==> config.mk <==
export PLATFORM = asap7
export DESIGN_NAME = ram_access_ctrl_flat
export DESIGN_NICKNAME = d
export VERILOG_FILES = /design/src/rtl/ram_access_ctrl_if.sv /design/src/rtl/ram_access_ctrl.sv /design/src/flat_wrapper.sv
export SDC_FILE = /design/constraint.sdc
export NUM_CORES = 1
export LEC_CHECK = 0
export BUFFER_PORTS_ARGS = -buffer_cell BUFx2_ASAP7_75t_R
export CAP_MARGIN = 20
export CORE_MARGIN = 1
export CORE_UTILIZATION = 49
export CORNER = BC
export DETAILED_ROUTE_END_ITERATION = 12
export PLACE_DENSITY = 0.88
export SLEW_MARGIN = 15
export SYNTH_ARGS = -nofsm -noshare
export SYNTH_HDL_FRONTEND = slang
export SYNTH_SLANG_ARGS = --single-unit
==> constraint.sdc <==
# times in ps, capacitances in fF
create_clock -name clk -period 230 [get_ports clk]
set_clock_uncertainty 5 [all_clocks]
set_input_delay 23 -clock clk [delete_from_list [all_inputs] [get_ports clk]]
set_output_delay 23 -clock clk [all_outputs]
set_load 3 [all_outputs]
==> src/rtl/ram_access_ctrl_if.sv <==
// Host-side request/response channels of ram_access_ctrl.
// The host drives the master modport and the controller uses the slave modport.
interface ram_access_ctrl_if #(
    parameter int AW = 4,
    parameter int DW = 8
);
    logic          req_valid;
    logic          req_ready;
    logic          req_write;
    logic [AW-1:0] req_addr;
    logic [DW-1:0] req_wdata;
    logic          rsp_valid;
    logic          rsp_ready;
    logic [DW-1:0] rsp_rdata;

    modport master (
        output req_valid, req_write, req_addr, req_wdata, rsp_ready,
        input  req_ready, rsp_valid, rsp_rdata
    );

    modport slave (
        input  req_valid, req_write, req_addr, req_wdata, rsp_ready,
        output req_ready, rsp_valid, rsp_rdata
    );
endinterface

==> src/rtl/ram_access_ctrl.sv <==
// Sole driver of a single-port synchronous RAM (1-cycle read latency); serves host reads/writes.
// Define RAM_ACCESS_CTRL_BIST_EN to compile in the pattern self-test.
module ram_access_ctrl #(
    parameter int AW = 4,
    parameter int DW = 8
) (
    input  logic             clk,
    input  logic             rst_n,
    ram_access_ctrl_if.slave host,
    output logic             ram_we,
    output logic [AW-1:0]    ram_addr,
    output logic [DW-1:0]    ram_din,
    input  logic [DW-1:0]    ram_dout,
    input  logic             bist_start,
    output logic             bist_busy,
    output logic             bist_done,
    output logic             bist_fail,
    output logic [AW-1:0]    bist_fail_addr
);

    typedef enum logic [2:0] {
        IDLE,
        WR,
        RD,
        CAP,
        RSP
`ifdef RAM_ACCESS_CTRL_BIST_EN
        ,
        BIST_WR,
        BIST_RD,
        BIST_CAP
`endif
    } state_e;

    state_e        state_q, state_d;
    logic          req_ready_q, req_ready_d;
    logic          rsp_valid_q, rsp_valid_d;
    logic [DW-1:0] rsp_rdata_q, rsp_rdata_d;
    logic          ram_we_q, ram_we_d;
    logic [AW-1:0] ram_addr_q, ram_addr_d;
    logic [DW-1:0] ram_din_q, ram_din_d;

`ifdef RAM_ACCESS_CTRL_BIST_EN
    logic          ph_q, ph_d;
    logic          busy_q, busy_d;
    logic          done_q, done_d;
    logic          fail_q, fail_d;
    logic [AW-1:0] fail_addr_q, fail_addr_d;
    logic [AW-1:0] addr_nxt;

    // Pattern alternates 01 pairs so adjacent bits differ, then folds in the address.
    function automatic logic [DW-1:0] bist_pattern(input logic [AW-1:0] a);
        logic [DW-1:0] base;
        base = {(DW/2){2'b01}};
        return base ^ DW'(a);
    endfunction

    assign addr_nxt = ram_addr_q + AW'(1);
`else
    logic bist_start_unused;
    assign bist_start_unused = bist_start;
`endif

    always_ff @(posedge clk or negedge rst_n) begin
        if (!rst_n) begin
            state_q     <= IDLE;
            req_ready_q <= 1'b1;
            rsp_valid_q <= 1'b0;
            rsp_rdata_q <= '0;
            ram_we_q    <= 1'b0;
            ram_addr_q  <= '0;
            ram_din_q   <= '0;
`ifdef RAM_ACCESS_CTRL_BIST_EN
            ph_q        <= 1'b0;
            busy_q      <= 1'b0;
            done_q      <= 1'b0;
            fail_q      <= 1'b0;
            fail_addr_q <= '0;
`endif
        end else begin
            state_q     <= state_d;
            req_ready_q <= req_ready_d;
            rsp_valid_q <= rsp_valid_d;
            rsp_rdata_q <= rsp_rdata_d;
            ram_we_q    <= ram_we_d;
            ram_addr_q  <= ram_addr_d;
            ram_din_q   <= ram_din_d;
`ifdef RAM_ACCESS_CTRL_BIST_EN
            ph_q        <= ph_d;
            busy_q      <= busy_d;
            done_q      <= done_d;
            fail_q      <= fail_d;
            fail_addr_q <= fail_addr_d;
`endif
        end
    end

    always_comb begin
        state_d     = state_q;
        req_ready_d = req_ready_q;
        rsp_valid_d = rsp_valid_q;
        rsp_rdata_d = rsp_rdata_q;
        ram_we_d    = ram_we_q;
        ram_addr_d  = ram_addr_q;
        ram_din_d   = ram_din_q;
`ifdef RAM_ACCESS_CTRL_BIST_EN
        ph_d        = ph_q;
        busy_d      = busy_q;
        done_d      = 1'b0;
        fail_d      = fail_q;
        fail_addr_d = fail_addr_q;
`endif

        unique case (state_q)
            IDLE: begin
`ifdef RAM_ACCESS_CTRL_BIST_EN
                if (bist_start) begin
                    state_d     = BIST_WR;
                    req_ready_d = 1'b0;
                    busy_d      = 1'b1;
                    fail_d      = 1'b0;
                    fail_addr_d = '0;
                    ph_d        = 1'b0;
                    ram_we_d    = 1'b1;
                    ram_addr_d  = '0;
                    ram_din_d   = bist_pattern('0);
                end else
`endif
                if (host.req_valid) begin
                    req_ready_d = 1'b0;
                    ram_addr_d  = host.req_addr;
                    if (host.req_write) begin
                        state_d   = WR;
                        ram_we_d  = 1'b1;
                        ram_din_d = host.req_wdata;
                    end else begin
                        state_d = RD;
                    end
                end
            end
            WR: begin
                ram_we_d    = 1'b0;
                req_ready_d = 1'b1;
                state_d     = IDLE;
            end
            // Address is on the pins this cycle; data appears next cycle.
            RD: state_d = CAP;
            CAP: begin
                rsp_rdata_d = ram_dout;
                rsp_valid_d = 1'b1;
                state_d     = RSP;
            end
            RSP: begin
                if (host.rsp_ready) begin
                    rsp_valid_d = 1'b0;
                    req_ready_d = 1'b1;
                    state_d     = IDLE;
                end
            end
`ifdef RAM_ACCESS_CTRL_BIST_EN
            // Phase 0 drives the write strobe, phase 1 is the idle half of the 2-cycle slot.
            BIST_WR: begin
                if (!ph_q) begin
                    ram_we_d = 1'b0;
                    ph_d     = 1'b1;
                end else if (ram_addr_q == '1) begin
                    state_d    = BIST_RD;
                    ram_addr_d = '0;
                    ph_d       = 1'b0;
                end else begin
                    ram_we_d   = 1'b1;
                    ram_addr_d = addr_nxt;
                    ram_din_d  = bist_pattern(addr_nxt);
                    ph_d       = 1'b0;
                end
            end
            BIST_RD: state_d = BIST_CAP;
            BIST_CAP: begin
                if (!ph_q) begin
                    ph_d = 1'b1;
                    if ((ram_dout != bist_pattern(ram_addr_q)) && !fail_q) begin
                        fail_d      = 1'b1;
                        fail_addr_d = ram_addr_q;
                    end
                end else begin
                    ph_d = 1'b0;
                    if (ram_addr_q == '1) begin
                        state_d     = IDLE;
                        done_d      = 1'b1;
                        busy_d      = 1'b0;
                        req_ready_d = 1'b1;
                    end else begin
                        state_d    = BIST_RD;
                        ram_addr_d = addr_nxt;
                    end
                end
            end
`endif
            default: state_d = IDLE;
        endcase
    end

    assign host.req_ready = req_ready_q;
    assign host.rsp_valid = rsp_valid_q;
    assign host.rsp_rdata = rsp_rdata_q;
    assign ram_we         = ram_we_q;
    assign ram_addr       = ram_addr_q;
    assign ram_din        = ram_din_q;

`ifdef RAM_ACCESS_CTRL_BIST_EN
    assign bist_busy      = busy_q;
    assign bist_done      = done_q;
    assign bist_fail      = fail_q;
    assign bist_fail_addr = fail_addr_q;
`else
    assign bist_busy      = 1'b0;
    assign bist_done      = 1'b0;
    assign bist_fail      = 1'b0;
    assign bist_fail_addr = '0;
`endif

endmodule

==> src/flat_wrapper.sv <==
// flat-port wrapper written by rule: the top's interface ports become plain ports
module ram_access_ctrl_flat 
#(
    parameter int AW = 4,
    parameter int DW = 8
)
  (clk, rst_n, ram_we, ram_addr, ram_din, ram_dout, bist_start, bist_busy, bist_done, bist_fail, bist_fail_addr, host_req_valid, host_req_write, host_req_addr, host_req_wdata, host_rsp_ready, host_req_ready, host_rsp_valid, host_rsp_rdata);
  ram_access_ctrl_if #(.AW(AW), .DW(DW)) host_i ();
  input  logic clk;
  input  logic rst_n;
  output logic ram_we;
  output logic [AW-1:0] ram_addr;
  output logic [DW-1:0] ram_din;
  input  logic [DW-1:0] ram_dout;
  input  logic bist_start;
  output logic bist_busy;
  output logic bist_done;
  output logic bist_fail;
  output logic [AW-1:0] bist_fail_addr;
  input wire logic [$bits(host_i.req_valid)-1:0] host_req_valid;
  input wire logic [$bits(host_i.req_write)-1:0] host_req_write;
  input wire logic [$bits(host_i.req_addr)-1:0] host_req_addr;
  input wire logic [$bits(host_i.req_wdata)-1:0] host_req_wdata;
  input wire logic [$bits(host_i.rsp_ready)-1:0] host_rsp_ready;
  output wire logic [$bits(host_i.req_ready)-1:0] host_req_ready;
  output wire logic [$bits(host_i.rsp_valid)-1:0] host_rsp_valid;
  output wire logic [$bits(host_i.rsp_rdata)-1:0] host_rsp_rdata;
  assign host_i.req_valid = host_req_valid;
  assign host_i.req_write = host_req_write;
  assign host_i.req_addr = host_req_addr;
  assign host_i.req_wdata = host_req_wdata;
  assign host_i.rsp_ready = host_rsp_ready;
  assign host_req_ready = host_i.req_ready;
  assign host_rsp_valid = host_i.rsp_valid;
  assign host_rsp_rdata = host_i.rsp_rdata;
  ram_access_ctrl #(.AW(AW), .DW(DW)) u_core (.clk(clk), .rst_n(rst_n), .host(host_i), .ram_we(ram_we), .ram_addr(ram_addr), .ram_din(ram_din), .ram_dout(ram_dout), .bist_start(bist_start), .bist_busy(bist_busy), .bist_done(bist_done), .bist_fail(bist_fail), .bist_fail_addr(bist_fail_addr));
endmodule
-- Yosys cells after proc, flatten, opt, wreduce, memory -nomap -nowiden
Index checks and enable logic that the tools add are counted.
- add/sub/neg operators: 0
- $mul: 0
- divide/modulo/power cells: 0
- $lt $le $gt $ge: 0
- eq/ne operators: 7
- shift-type cells: 0
- multiplexer cells: 12
- bitwise gates (word level): 0
- reduce and logical (&&, ||, !) cells: 10
- operators with widths (cell ; number):
    $pmux W3 S4 ; 1
    $reduce_and A3 Y1 ; 3
    $eq A3 B2 Y1 const B ; 2
    $mux W3 ; 2
    $ne A2 B2 Y1 const B ; 3
    $reduce_and A2 Y1 ; 3
    $mux W1 ; 5
    $pmux W1 S2 ; 2
    $reduce_bool A2 Y1 ; 2
    $eq A3 B1 Y1 const B ; 1
    $eq A3 B3 Y1 const B ; 1
    $logic_not A3 Y1 ; 1
    $pmux W1 S3 ; 1
    $reduce_bool A3 Y1 ; 1
    $mux W2 ; 1
- bits in registers: 26
- bits in latches: 0
- memory bits (writable): 0
- ROM bits: 0
- input bits: 26
- output and inout port bits: 30
- word-level logic and storage cells: 36
- memories kept: 0

-- Longest topological paths before layout
Gate-level depths: netlist (run 1).
- word-level depth: 3
- depth in mapped cells: 7
- mapped depth without buffers: 4

-- Worst setup path after synthesis (run 1)
OpenSTA, ideal clock, no wires.
- path kind: register to register
- start: reg u_core.state_q[0]
- end: reg u_core.ram_we_q (netlist: u_core.ram_we)
- setup time: 14.7 ps
- arrival: 149.8 ps
- required time: 210.3 ps
- path slack: 60.5 ps
- stages on the path, launching flop included: 6
- path buffers: 2
- period minus slack after synthesis: 169.5 ps
- path through: DFFASRHQNx1 > AND4x1 > BUFx6f > AND2x4 > BUFx12f > OA22x2
- word-level cells in the longest chain between the ends: 3
- elaborated cells on any way between the ends: 7
- those cells by class: eq/ne (3); mux (1); reduce/logical (3)
- ends and longest elaborated chain (what ; RTL line ; text):
    start: declaration ; ram_access_ctrl.sv:35 ; state_e state_q, state_d;
    start signal: assignment ; ram_access_ctrl.sv:81 ; state_q <= state_d;
    $eq A3 B1 Y1 or $logic_not A3 Y1 (tied branches) ; ram_access_ctrl.sv:114 ; unique case (state_q)
    $reduce_bool A2 Y1 (no source line) or $ne A2 B2 Y1 (tied branches) ; n/a ;
    $reduce_and A3 Y1 (no source line) ; n/a ;
    end signal: assignment ; ram_access_ctrl.sv:85 ; ram_we_q <= ram_we_d;
    end: declaration ; ram_access_ctrl.sv:39 ; logic ram_we_q, ram_we_d;
Parallel ways exist; a longest one is shown, timed or not.
A chain may end at the register's enable or synchronous reset.

-- Worst setup path in the final report (run 1)
- start: reg u_core.state_q[2]
- end: reg u_core.rsp_rdata_q[2] (netlist: u_core.host.rsp_rdata[2])
- word-level cells in the longest chain between the ends: 1
- ends and longest elaborated chain (what ; RTL line ; text):
    $eq A3 B2 Y1 ; ram_access_ctrl.sv:114 ;
    end signal: assignment ; ram_access_ctrl.sv:84 ; rsp_rdata_q <= rsp_rdata_d;
    end: declaration ; ram_access_ctrl.sv:38 ; logic [DW-1:0] rsp_rdata_q, rsp_rdata_d;
No other way between the ends.

==> results.py, run 1 <==
metrics = {
    "status": {
        "outcome": "finished, violations left",
        "violations": "negative hold slack",
    },
    "layout": {
        "diodes": 0,
        "drive_gt1_share_pct": 36.7,
        "final_cell_mix": "71 x BUFx2, 27 x INVx1, 26 x DFFASRHQNx1, 26 x TIEHIx1, 22 x AO21x1",
        "fillers": 185,
        "area_growth_pct": 39.2,
        "layout.cells.non_filler": 262,
        "finalNetCount": 245,
        "final_common_cell": "BUFx2",
    },
    "synth": {
        "synthDistinctLibCells": 19,
        "avgSynthCellArea_um2": 0.142,
        "syn_inst": 125,
        "syn_area_um2": 17.8,
        "synth-seq-area-share_pct": 55.5,
        "ys_seq_elements": 26,
        "synth_warnings": 1,
    },
    "clock_network": {
        "cts_buffers": 3,
        "htree_levels": 1,
        "cts_setup_buffers": 0,
        "cts_hold_repair.buffers": 15,
        "cts-root-buf": "BUFx2",
        "cts.clk_slew.worst_paths_ps": 30,
        "ctsResizeCount": 0,
        "cts_sinks": 26,
        "cts_buffer_depth": 2,
        "clkLatencyLatePin_ps": 36,
        "cts_tree": "done",
    },
    "worst_setup_path": {
        "r2r-start": "u_core.state_q[2]$_DFFE_PN0P_",
        "endpoint_kind": "flip-flop",
        "slowest_stage": "DFFASRHQNx1",
        "crit_fanout": 11,
        "cp-start-kind": "flip-flop",
        "arrival_ps": 187,
        "critPathMaxStageDelay_ps": 57,
        "crit_path_start": "u_core.state_q[2]$_DFFE_PN0P_",
        "cp_top_family": "flip-flops",
        "cp.required_ps": 249,
        "critPathBufInv": 2,
        "worstPathCellList": "BUFx3, INVx1, OR3x1, AO21x1",
        "path_class": "flip-flop to flip-flop",
    },
    "drt": {
        "drt-wirelength-per-cell_um": 1.32,
        "drc": 0,
        "routed_wl_um": 345,
        "drt_iter0_markers": 10,
        "vias": 1357,
        "drtAntennaViolNets": 0,
        "vias_per_cell": 5.18,
        "first_pass_iters": 2,
    },
    "timing": {
        "rsz0062_at_grt": "false",
        "finalMaxSlewViolations": 0,
        "layout_min_cycle_time_ps": 168,
        "fin_hold_ws_ps": -1.28,
        "max_freq_mhz": 5940,
        "slew-limit-headroom_pct": 73.5,
        "finalSetupTns_ps": 0,
        "worst_pin_slew_ps": 84.6,
        "hold_violations": 1,
        "fin_crit_sh_pct": 73.2,
        "finalSetupViolCount": 0,
    },
    "flow_run": {
        "drv_cap": 0,
    },
    "floorplan": {
        "core_area_um2": 35.6,
        "fp-row-count": 22,
        "chipHeight_um": 8.02,
        "die_area_um2": 64.3,
        "die_x_um": 8.02,
        "io_pins": 56,
        "initial_core_util_pct": 49.9,
    },
    "global_routing": {
        "grt_pass1_wl_um": 576,
        "grt_usage_pct": 6.92,
        "grt_pass1_vias": 1346,
        "grt-ovfl-total": 0,
        "grt_start_max_net_pins": 27,
    },
    "power": {
        "irDropWorstVdd_v": 0.00947,
        "power.leakage_nw": 10.2,
        "power.density_nw_per_um2": 34700,
    },
    "placed_design": {
        "place_congestion": 0.506,
        "portBuffers": 47,
        "place_inst": 237,
        "dp_hpwl_um": 256,
    },
    "hold_path": {
        "holdCritPathClass": "input port to asynchronous set/reset pin",
    },
}
==> Yosys cell counts (all sizes together) <==
library cell	number	area (um2)
AO21	23	2.03
AND3	3	0.262
NAND2	2	0.175
OR4	1	0.102
OR3	1	0.0875
DFFASRHQN	26	9.86
BUF	12	1.21
AND4	9	0.919
AND2	1	0.146
TIELO	1	0.0437
OAI21	1	0.117
NOR2	13	1.14
OA21	3	0.306
OA22	1	0.146
INV	27	1.18
TIEHI	1	0.0437
==> metal layers <==
layer / wire length [um] / share of wire, % / global-route usage [%] / up-vias
M6: 0 / 0 / 0 / 0
M2: 126 / 37 / 14.3 / 695
M7: 0 / 0 / 0 / -
M5: 23 / 6.7 / 3.77 / 0
M3: 162 / 47 / 13.1 / 92
M1: - / - / - / 539
M4: 32 / 9.3 / 3.08 / 31
==> per-stage QoR <==
step	util (%)	setup slack (ps)	instance area [um2]	total power [mW]	hold slack, ps
2_1_floorplan	-	60.5	19.1	0.668	-7.79
6_report	69.4	61.6	24.7	0.857	-1.28
3_5_place_dp	64.0	67.1	22.8	0.768	32.6
3_3_place_gp	64.0	67.6	22.8	0.762	32.7
5_1_grt	69.4	57.2	24.7	0.887	0.0554
4_1_cts	68.2	63.2	24.3	0.857	0.191
==> power breakdown <==
group          switching (mW)  internal, mW  leakage [nW]
Combinational           0.230         0.203          6.98
Sequential             0.0571         0.280          2.94
Clock                  0.0490        0.0375         0.283
Total                   0.336         0.521          10.2
==> logic make-up after synthesis <==
family	count (synthesis)	share of synthesized area, %
AO/OA/AOI/OAI	28	14.6
buffers and inverters	39	13.5
flip-flops	26	55.5
AND/OR/NAND/NOR	30	15.9
other	2	0.493
==> state kept, by name, summed over array words and instances (netlist names) <==
name                   cells
u_core.state_q             3
u_core.ram_we              1
u_core.host.rsp_valid      1
u_core.ram_din             8
u_core.ram_addr            4
u_core.host.rsp_rdata      8
u_core.host.req_ready      1
==> worst reg2reg max path, stage delays in order, from the launching register on <==
cell	delay [ps]
DFFASRHQNx1	57
BUFx3	27
INVx1	14
OR3x1	32
AO21x1	21
==> final timing paths <==
check	endpoint	slack [ps]	depth (start not counted)
setup / recovery	u_core.host.rsp_rdata[2]$_DFFE_PN0P_	62	4
hold / removal	u_core.ram_addr[1]$_DFFE_PN0P_	-1	2
setup reg to reg	u_core.host.rsp_rdata[2]$_DFFE_PN0P_	62	4
hold reg to reg	u_core.host.rsp_rdata[4]$_DFFE_PN0P_	44	2
max in group asynchronous	u_core.host.req_ready$_DFFE_PN1P_	177	2
min in group clk	u_core.host.rsp_rdata[2]$_DFFE_PN0P_	1	3
==> final cells by class <==
cell class / count / area, um2 / area share [%]
sequential: 26 / 9.86 / 39.9
multi-input combinational: 58 / 5.42 / 21.9
clock buffer: 4 / 0.394 / 1.59
tie: 33 / 1.44 / 5.84
inverter: 27 / 1.18 / 4.78
tap: 44 / 1.28 / 5.19
timing repair buffer: 70 / 5.13 / 20.8
No activity file was read; power rests on OpenSTA's default activity.
==> run 2, diff against run 1 <==
--- a/config.mk
+++ b/config.mk
@@ -8,10 +8,10 @@
 export BUFFER_PORTS_ARGS = -buffer_cell BUFx2_ASAP7_75t_R
 export CAP_MARGIN = 20
 export CORE_MARGIN = 1
-export CORE_UTILIZATION = 49
+export CORE_UTILIZATION = 44
 export CORNER = BC
 export DETAILED_ROUTE_END_ITERATION = 12
-export PLACE_DENSITY = 0.88
+export PLACE_DENSITY = 0.84
 export SLEW_MARGIN = 15
 export SYNTH_ARGS = -nofsm -noshare
 export SYNTH_HDL_FRONTEND = slang
==> constraint.sdc (replaced) <==
# times in ps, capacitances in fF
create_clock -name clk -period 140 [get_ports clk]
set_clock_uncertainty 5 [all_clocks]
set_input_delay 14 -clock clk [delete_from_list [all_inputs] [get_ports clk]]
set_output_delay 14 -clock clk [all_outputs]
set_load 3 [all_outputs]
==> run 2 against run 1 <==
Net effect: the flow finishes with violations (negative setup slack); via count grew 18%; total power up 81%; first-iteration DRC count grew 130%; largest power group unchanged; sequential power increased by 60%; sequential share of layout area is 4.5 points lower; hold slack better by 4.7 ps; critical path depth stayed put.
==> results.py, run 2 (same netlist as run 1, synthesis figures left out) <==
metrics = {
    "timing": {
        "slew-limit-headroom_pct": 74.3,
        "rsz0062_at_grt": "true",
        "fin_crit_sh_pct": 103,
        "hold_violations": 0,
        "worst_pin_slew_ps": 82.3,
        "finalSetupViolCount": 15,
        "layout_min_cycle_time_ps": 145,
        "max_freq_mhz": 6920,
        "finalWorstSetupSlack_ps": -4.59,
        "finalMaxSlewViolations": 0,
    },
    "clock_network": {
        "cts_buffers": 3,
        "cts_tree": "done",
        "cts-root-buf": "BUFx2",
        "clkLatencyLatePin_ps": 37,
        "cts_buffer_depth": 2,
        "cts.clk_slew.worst_paths_ps": 32,
        "cts_sinks": 26,
        "htree_levels": 1,
    },
    "drt": {
        "first_pass_iters": 2,
        "drtAntennaViolNets": 0,
        "drc": 0,
        "routed_wl_um": 447,
        "drt_iter0_markers": 23,
        "drt-wirelength-per-cell_um": 1.50,
        "vias_per_cell": 5.39,
        "vias": 1605,
    },
    "power": {
        "p_int_mw": 0.944,
        "p_clk_share_pct": 9.3,
        "power.leakage_nw": 13.0,
        "total_power_mw": 1.55,
        "switching_share_pct": 39.2,
        "switchingPower_mw": 0.609,
        "irDropWorstVdd_v": 0.0138,
        "combPwrFrac_pct": 56.0,
        "power.density_nw_per_um2": 55800,
        "seq_power_share_pct": 34.7,
    },
    "global_routing": {
        "grt_usage_pct": 8.06,
        "grt_pass1_wl_um": 703,
        "grt_start_max_net_pins": 26,
        "grt_pass1_vias": 1560,
        "grt-ovfl-total": 0,
    },
    "layout": {
        "fin_util_pct": 71.0,
        "multi_input_area_um2": 5.92,
        "area_growth_pct": 56.8,
        "fillers": 211,
        "diodes": 0,
        "finalNetCount": 279,
        "regArea_um2": 9.86,
        "final_cell_mix": "92 x BUFx2, 26 x DFFASRHQNx1, 26 x TIEHIx1",
        "drive_gt1_share_pct": 46.8,
        "final_common_cell": "BUFx2",
    },
    "worst_setup_path": {
        "crit_fanout": 8,
        "r2r_cells": 4,
        "cp_top_family": "simple AND/OR/NAND/NOR gates",
        "critPathBufInv": 0,
        "slowest_stage": "DFFASRHQNx1",
        "cp-start-kind": "flip-flop",
        "arrival_ps": 174,
        "r2r-start": "u_core.state_q[2]$_DFFE_PN0P_",
        "r2r_slack_ps": -5,
        "critPathMaxStageDelay_ps": 52,
        "rr_endpoint": "u_core.ram_din[3]$_DFFE_PN0P_",
        "worstPathCellList": "AND4x2, AND2x4, NOR2x1, AO21x1",
        "cp.required_ps": 169,
        "endpoint_kind": "flip-flop",
        "path_class": "flip-flop to flip-flop",
    },
    "floorplan": {
        "core_area_um2": 39.2,
        "die_x_um": 8.35,
        "fp-row-count": 23,
        "initial_core_util_pct": 45.3,
        "chipHeight_um": 8.35,
        "io_pins": 56,
        "die_area_um2": 69.8,
    },
    "hold_path": {
        "whs_path_depth": 4,
        "hold_path_end": "u_core.host.rsp_rdata[4]$_DFFE_PN0P_",
        "holdCritPathClass": "input port to flip-flop",
        "hp-start": "ram_dout[4]",
    },
    "placed_design": {
        "portBuffers": 47,
        "place_congestion": 0.523,
        "dp_hpwl_um": 263,
    },
    "status": {
        "violations": "negative setup slack",
        "outcome": "finished, violations left",
    },
    "flow_run": {
        "drv_cap": 0,
    },
}
run 2: worst reg2reg max path, stage by stage (launching register included):
cell and delay (ps):
DFFASRHQNx1 52, AND4x2 36, AND2x4 22, NOR2x1 9, AO21x1 18
run 2: how the worst max path moves through the flow:
stage	start	to	slack, ps	depth (start not counted)
floorplan	u_core.state_q[0]$_DFFE_PN0P_	u_core.ram_we$_DFFE_PN0P_	-29	5
global placement	u_core.state_q[0]$_DFFE_PN0P_	u_core.host.rsp_rdata[2]$_DFFE_PN0P_	-7	4
detailed placement	u_core.state_q[0]$_DFFE_PN0P_	u_core.host.rsp_rdata[2]$_DFFE_PN0P_	-8	4
CTS	u_core.state_q[2]$_DFFE_PN0P_	u_core.ram_din[7]$_DFFE_PN0P_	-2	3
global route	u_core.state_q[2]$_DFFE_PN0P_	u_core.ram_din[3]$_DFFE_PN0P_	-6	4
finish	u_core.state_q[2]$_DFFE_PN0P_	u_core.ram_din[3]$_DFFE_PN0P_	-5	4
run 2: layout make-up:
cell class                 count  area share (%)
clock buffer                   4            1.41
inverter                      27            4.50
multi-input combinational     61            21.3
sequential                    26            35.4
tap                           46            4.82
tie                           33            5.18
timing repair buffer         100            27.2
timing repair inverter         1           0.262
run 2: repair_timing:
action / in CTS / in global routing
gates resized for setup: 6 / 9
pin swaps: 6 / 5
endpoints found under the hold margin: 49 / 0
hold buffers: 42 / 0
setup buffers: 2 / 4
cloned: 2 / 3
setup endpoints to repair: 19 / 23
run 2: through the flow:
step	area, um2	setup TNS, ps	std cells	worst slack (ps)	hold WS, ps
after floorplan	19.1	-235	156	-28.9	-16.8
after global placement	23.0	-65.6	241	-6.67	22.9
after global routing	27.8	-66.6	298	-5.53	2.91
final	27.8	-44.5	298	-4.59	3.38
after CTS	27.1	-10.3	291	-1.99	2.67
after detailed placement	23.0	-92.5	241	-7.73	23.2
run 2: power groups by stage:
| stage | combinational (mW) | clock, mW | sequential, mW |
|---|---|---|---|
| floorplan | 0.552 | 0 | 0.546 |
| global placement | 0.720 | 0 | 0.547 |
| detailed placement | 0.727 | 0 | 0.549 |
| CTS | 0.795 | 0.146 | 0.539 |
| global route | 0.905 | 0.151 | 0.546 |
| finish | 0.869 | 0.145 | 0.539 |
run 2: per-layer routing:
layer	share of wire [%]	up-vias	wire length [um]	GRT usage, %
M4	10	34	46	3.45
M7	0	-	0	0
M6	0	0	0	0
M1	-	611	-	-
M2	32	830	145	15.3
M3	52	130	232	17.7
M5	5.1	0	23	2.86
==> run 3, diff against run 2 <==
--- a/config.mk
+++ b/config.mk
@@ -5,13 +5,14 @@
 export SDC_FILE = /design/constraint.sdc
 export NUM_CORES = 1
 export LEC_CHECK = 0
+export ABC_AREA = 1
 export BUFFER_PORTS_ARGS = -buffer_cell BUFx2_ASAP7_75t_R
 export CAP_MARGIN = 20
 export CORE_MARGIN = 1
-export CORE_UTILIZATION = 44
+export CORE_UTILIZATION = 40
 export CORNER = BC
 export DETAILED_ROUTE_END_ITERATION = 12
-export PLACE_DENSITY = 0.84
+export PLACE_DENSITY = 0.78
 export SLEW_MARGIN = 15
 export SYNTH_ARGS = -nofsm -noshare
 export SYNTH_HDL_FRONTEND = slang
==> run 3 against run 2 <==
Net effect: the run still ends with negative setup slack unresolved; cell count is 3.7% higher; core utilization shrank 4.4 points; global-route usage is 1.6 points lower; first-iteration DRC count fell by 26%; synthesized cell count increased by 3.2%; sequential power increased by 3%; combinational power grew 2%; critical endpoint is now u_core.ram_din[4]$_DFFE_PN0P_; largest power group unchanged.
==> results.py, run 3 <==
metrics = {
    "timing": {
        "rsz0062_at_grt": "true",
        "finalWorstSetupSlack_ps": -13.9,
        "layout_min_cycle_time_ps": 154,
        "finalSetupViolCount": 26,
        "worst_pin_slew_ps": 56.9,
        "finalSetupTns_ps": -208,
        "finalMaxSlewViolations": 0,
        "hold_violations": 0,
        "max_freq_mhz": 6500,
        "fin_crit_sh_pct": 110,
        "slew-limit-headroom_pct": 82.2,
    },
    "global_routing": {
        "grt_usage_pct": 6.45,
        "grt_pass1_wl_um": 636,
        "grt_pass1_vias": 1591,
        "grt_start_max_net_pins": 18,
        "grt-ovfl-total": 0,
    },
    "hold_path": {
        "holdCritPathClass": "input port to flip-flop",
    },
    "clock_network": {
        "cts_tree": "done",
        "cts_sinks": 26,
        "cts-root-buf": "BUFx2",
        "clkLatencyLatePin_ps": 36,
        "cts_buffer_depth": 2,
        "cts_buffers": 3,
        "htree_levels": 1,
        "cts.clk_slew.worst_paths_ps": 30,
    },
    "synth": {
        "synth_common_cells": "27 x INVx1, 26 x DFFASRHQNx1, 15 x AO21x1",
        "syn_area_um2": 18.5,
        "syn_inst": 129,
        "synth_top_flop_cell": "DFFASRHQNx1",
        "synth_warnings": 1,
        "synth-seq-area-share_pct": 53.3,
        "netlist.area_leader.share_pct": 53.3,
        "synthDistinctLibCells": 20,
        "synth_area_leader_cell": "DFFASRHQNx1",
        "synthArstFlopShare_pct": 100,
        "avgSynthCellArea_um2": 0.143,
        "ys_seq_elements": 26,
        "yosysMostFrequentCell": "INVx1",
        "yosys-top-cells-area": "DFFASRHQNx1 53%, AO21x1 7.1%, INVx1 6.4%",
    },
    "status": {
        "outcome": "finished, violations left",
        "violations": "negative setup slack",
    },
    "worst_setup_path": {
        "critPathMaxStageDelay_ps": 56,
        "worstPathCellList": "NAND2x2, NOR2x2, NAND2x2, NOR2x2, BUFx6f, OAI21x1",
        "slowest_stage": "DFFASRHQNx1",
        "cp.required_ps": 158,
        "r2r_cells": 6,
        "critPathCapture": "u_core.ram_din[4]$_DFFE_PN0P_",
        "crit_path_start": "u_core.state_q[0]$_DFFE_PN0P_",
        "endpoint_kind": "flip-flop",
        "cp.depth": 6,
        "critPathBufInv": 1,
        "r2r-start": "u_core.state_q[0]$_DFFE_PN0P_",
        "cp-start-kind": "flip-flop",
        "crit_fanout": 5,
        "rr_endpoint": "u_core.ram_din[4]$_DFFE_PN0P_",
        "cp_top_family": "flip-flops",
        "arrival_ps": 172,
        "path_class": "flip-flop to flip-flop",
        "r2r_slack_ps": -14,
    },
    "drt": {
        "routed-wl-m4_um": 42,
        "vias_per_cell": 4.84,
        "drt-wirelength-per-cell_um": 1.23,
        "drtAntennaViolNets": 0,
        "routed_wl_um": 380,
        "wl_m3_um": 186,
        "first_pass_iters": 3,
        "vias": 1496,
        "drt_iter0_markers": 17,
        "drc": 0,
        "wl_m2_um": 118,
    },
    "floorplan": {
        "die_x_um": 8.80,
        "die_area_um2": 77.4,
        "chipHeight_um": 8.80,
        "initial_core_util_pct": 42.3,
        "io_pins": 56,
        "core_area_um2": 43.7,
        "fp-row-count": 24,
    },
    "layout": {
        "fillers": 239,
        "finalNetCount": 289,
        "diodes": 0,
        "layout.cells.non_filler": 309,
        "final_cell_mix": "92 x BUFx2, 26 x INVx1, 26 x DFFASRHQNx1, 26 x TIEHIx1, 15 x AO21x1",
        "final_common_cell": "BUFx2",
        "multi_input_area_um2": 6.28,
        "regArea_um2": 9.86,
        "drive_gt1_share_pct": 47.1,
        "area_growth_pct": 57.4,
    },
    "power": {
        "power.density_nw_per_um2": 53200,
        "irDropWorstVdd_v": 0.00957,
        "power.leakage_nw": 13.9,
        "total_power_mw": 1.55,
    },
    "placed_design": {
        "dp_slack_ps": -11.5,
        "place_inst": 258,
        "dp_hpwl_um": 266,
        "place_congestion": 0.499,
        "portBuffers": 47,
    },
    "flow_run": {
        "drv_cap": 0,
    },
}
run 3: cell types whose count changed after synthesis, moves of 2 or more:
cell,previous run,this run
NOR3x1,0,2
NAND2x1,2,11
NOR2x2,0,2
AO21x1,22,15
AND3x1,3,5
AND4x1,9,0
NAND2x2,0,3
OA21x2,3,1
OAI21x1,1,8
run 3: per-stage QoR:
step | hold slack [ps] | utilization (%) | cell area, um2
floorplan | -16.8 | - | 20.0
global placement | 17.2 | 57.0 | 24.9
detailed placement | 18.1 | 57.0 | 24.9
CTS | 0.175 | 66.5 | 29.1
global route | 0.220 | 66.5 | 29.1
finish | 0.368 | 66.5 | 29.1
run 3: power by group:
part | internal [mW] | total, mW | switching, mW
clock | 0.0296 | 0.109 | 0.0796
sequential | 0.461 | 0.556 | 0.0947
combinational | 0.434 | 0.884 | 0.450
total | 0.925 | 1.55 | 0.624
run 3: worst min-delay path by stage:
stage / cells after the start / slack [ps] / startpoint / end
detailed placement: 1 / 18 / rst_n / u_core.ram_din[1]$_DFFE_PN0P_
global placement: 1 / 17 / rst_n / u_core.ram_din[1]$_DFFE_PN0P_
global route: 3 / 0.2 / host_req_valid / u_core.ram_addr[3]$_DFFE_PN0P_
floorplan: 0 / -17 / rst_n / u_core.host.req_ready$_DFFE_PN1P_
finish: 3 / 0.4 / host_req_valid / u_core.ram_addr[3]$_DFFE_PN0P_
CTS: 3 / 0.2 / host_req_valid / u_core.ram_addr[0]$_DFFE_PN0P_
run 3: worst reg2reg max path, stage by stage, from the launching register on:
cell	delay [ps]
DFFASRHQNx1	56
NAND2x2	16
NOR2x2	12
NAND2x2	11
NOR2x2	13
BUFx6f	17
OAI21x1	10
run 3: area by class of cell:
| class | count | share of cell area [%] |
|---|---|---|
| Sequential cell | 26 | 33.9 |
| Timing Repair Buffer | 109 | 29.6 |
| Multi-Input combinational cell | 62 | 21.6 |
| Tie cell | 33 | 4.96 |
| Tap cell | 48 | 4.81 |
| Inverter | 28 | 4.41 |
| Clock buffer | 3 | 0.752 |
run 3: layer usage:
layer | track usage (%) | share of wire (%) | vias up
M7 | 0 | 0 | -
M6 | 0 | 0 | 0
M5 | 3.93 | 8.7 | 0
M4 | 2.63 | 11 | 35
M3 | 13.8 | 49 | 90
M2 | 11.2 | 31 | 761
M1 | - | - | 610
run 3: timing repair:
action | in CTS | in global routing
hold endpoints to repair | 41 | 0
resized for setup | 13 | 0
cloned | 3 | 0
hold buffers | 42 | 0
setup buffers | 3 | 1
endpoints found under the setup margin | 26 | 26
pin swaps | 2 | 2
run 3: cells by family after synthesis:
kind of cell,Yosys count,synth area share (%)
AND/OR/NAND/NOR,37,20.3
AO/OA/AOI/OAI,25,13.3
flip-flops,26,53.3
other,2,0.473
buffers and inverters,39,12.6
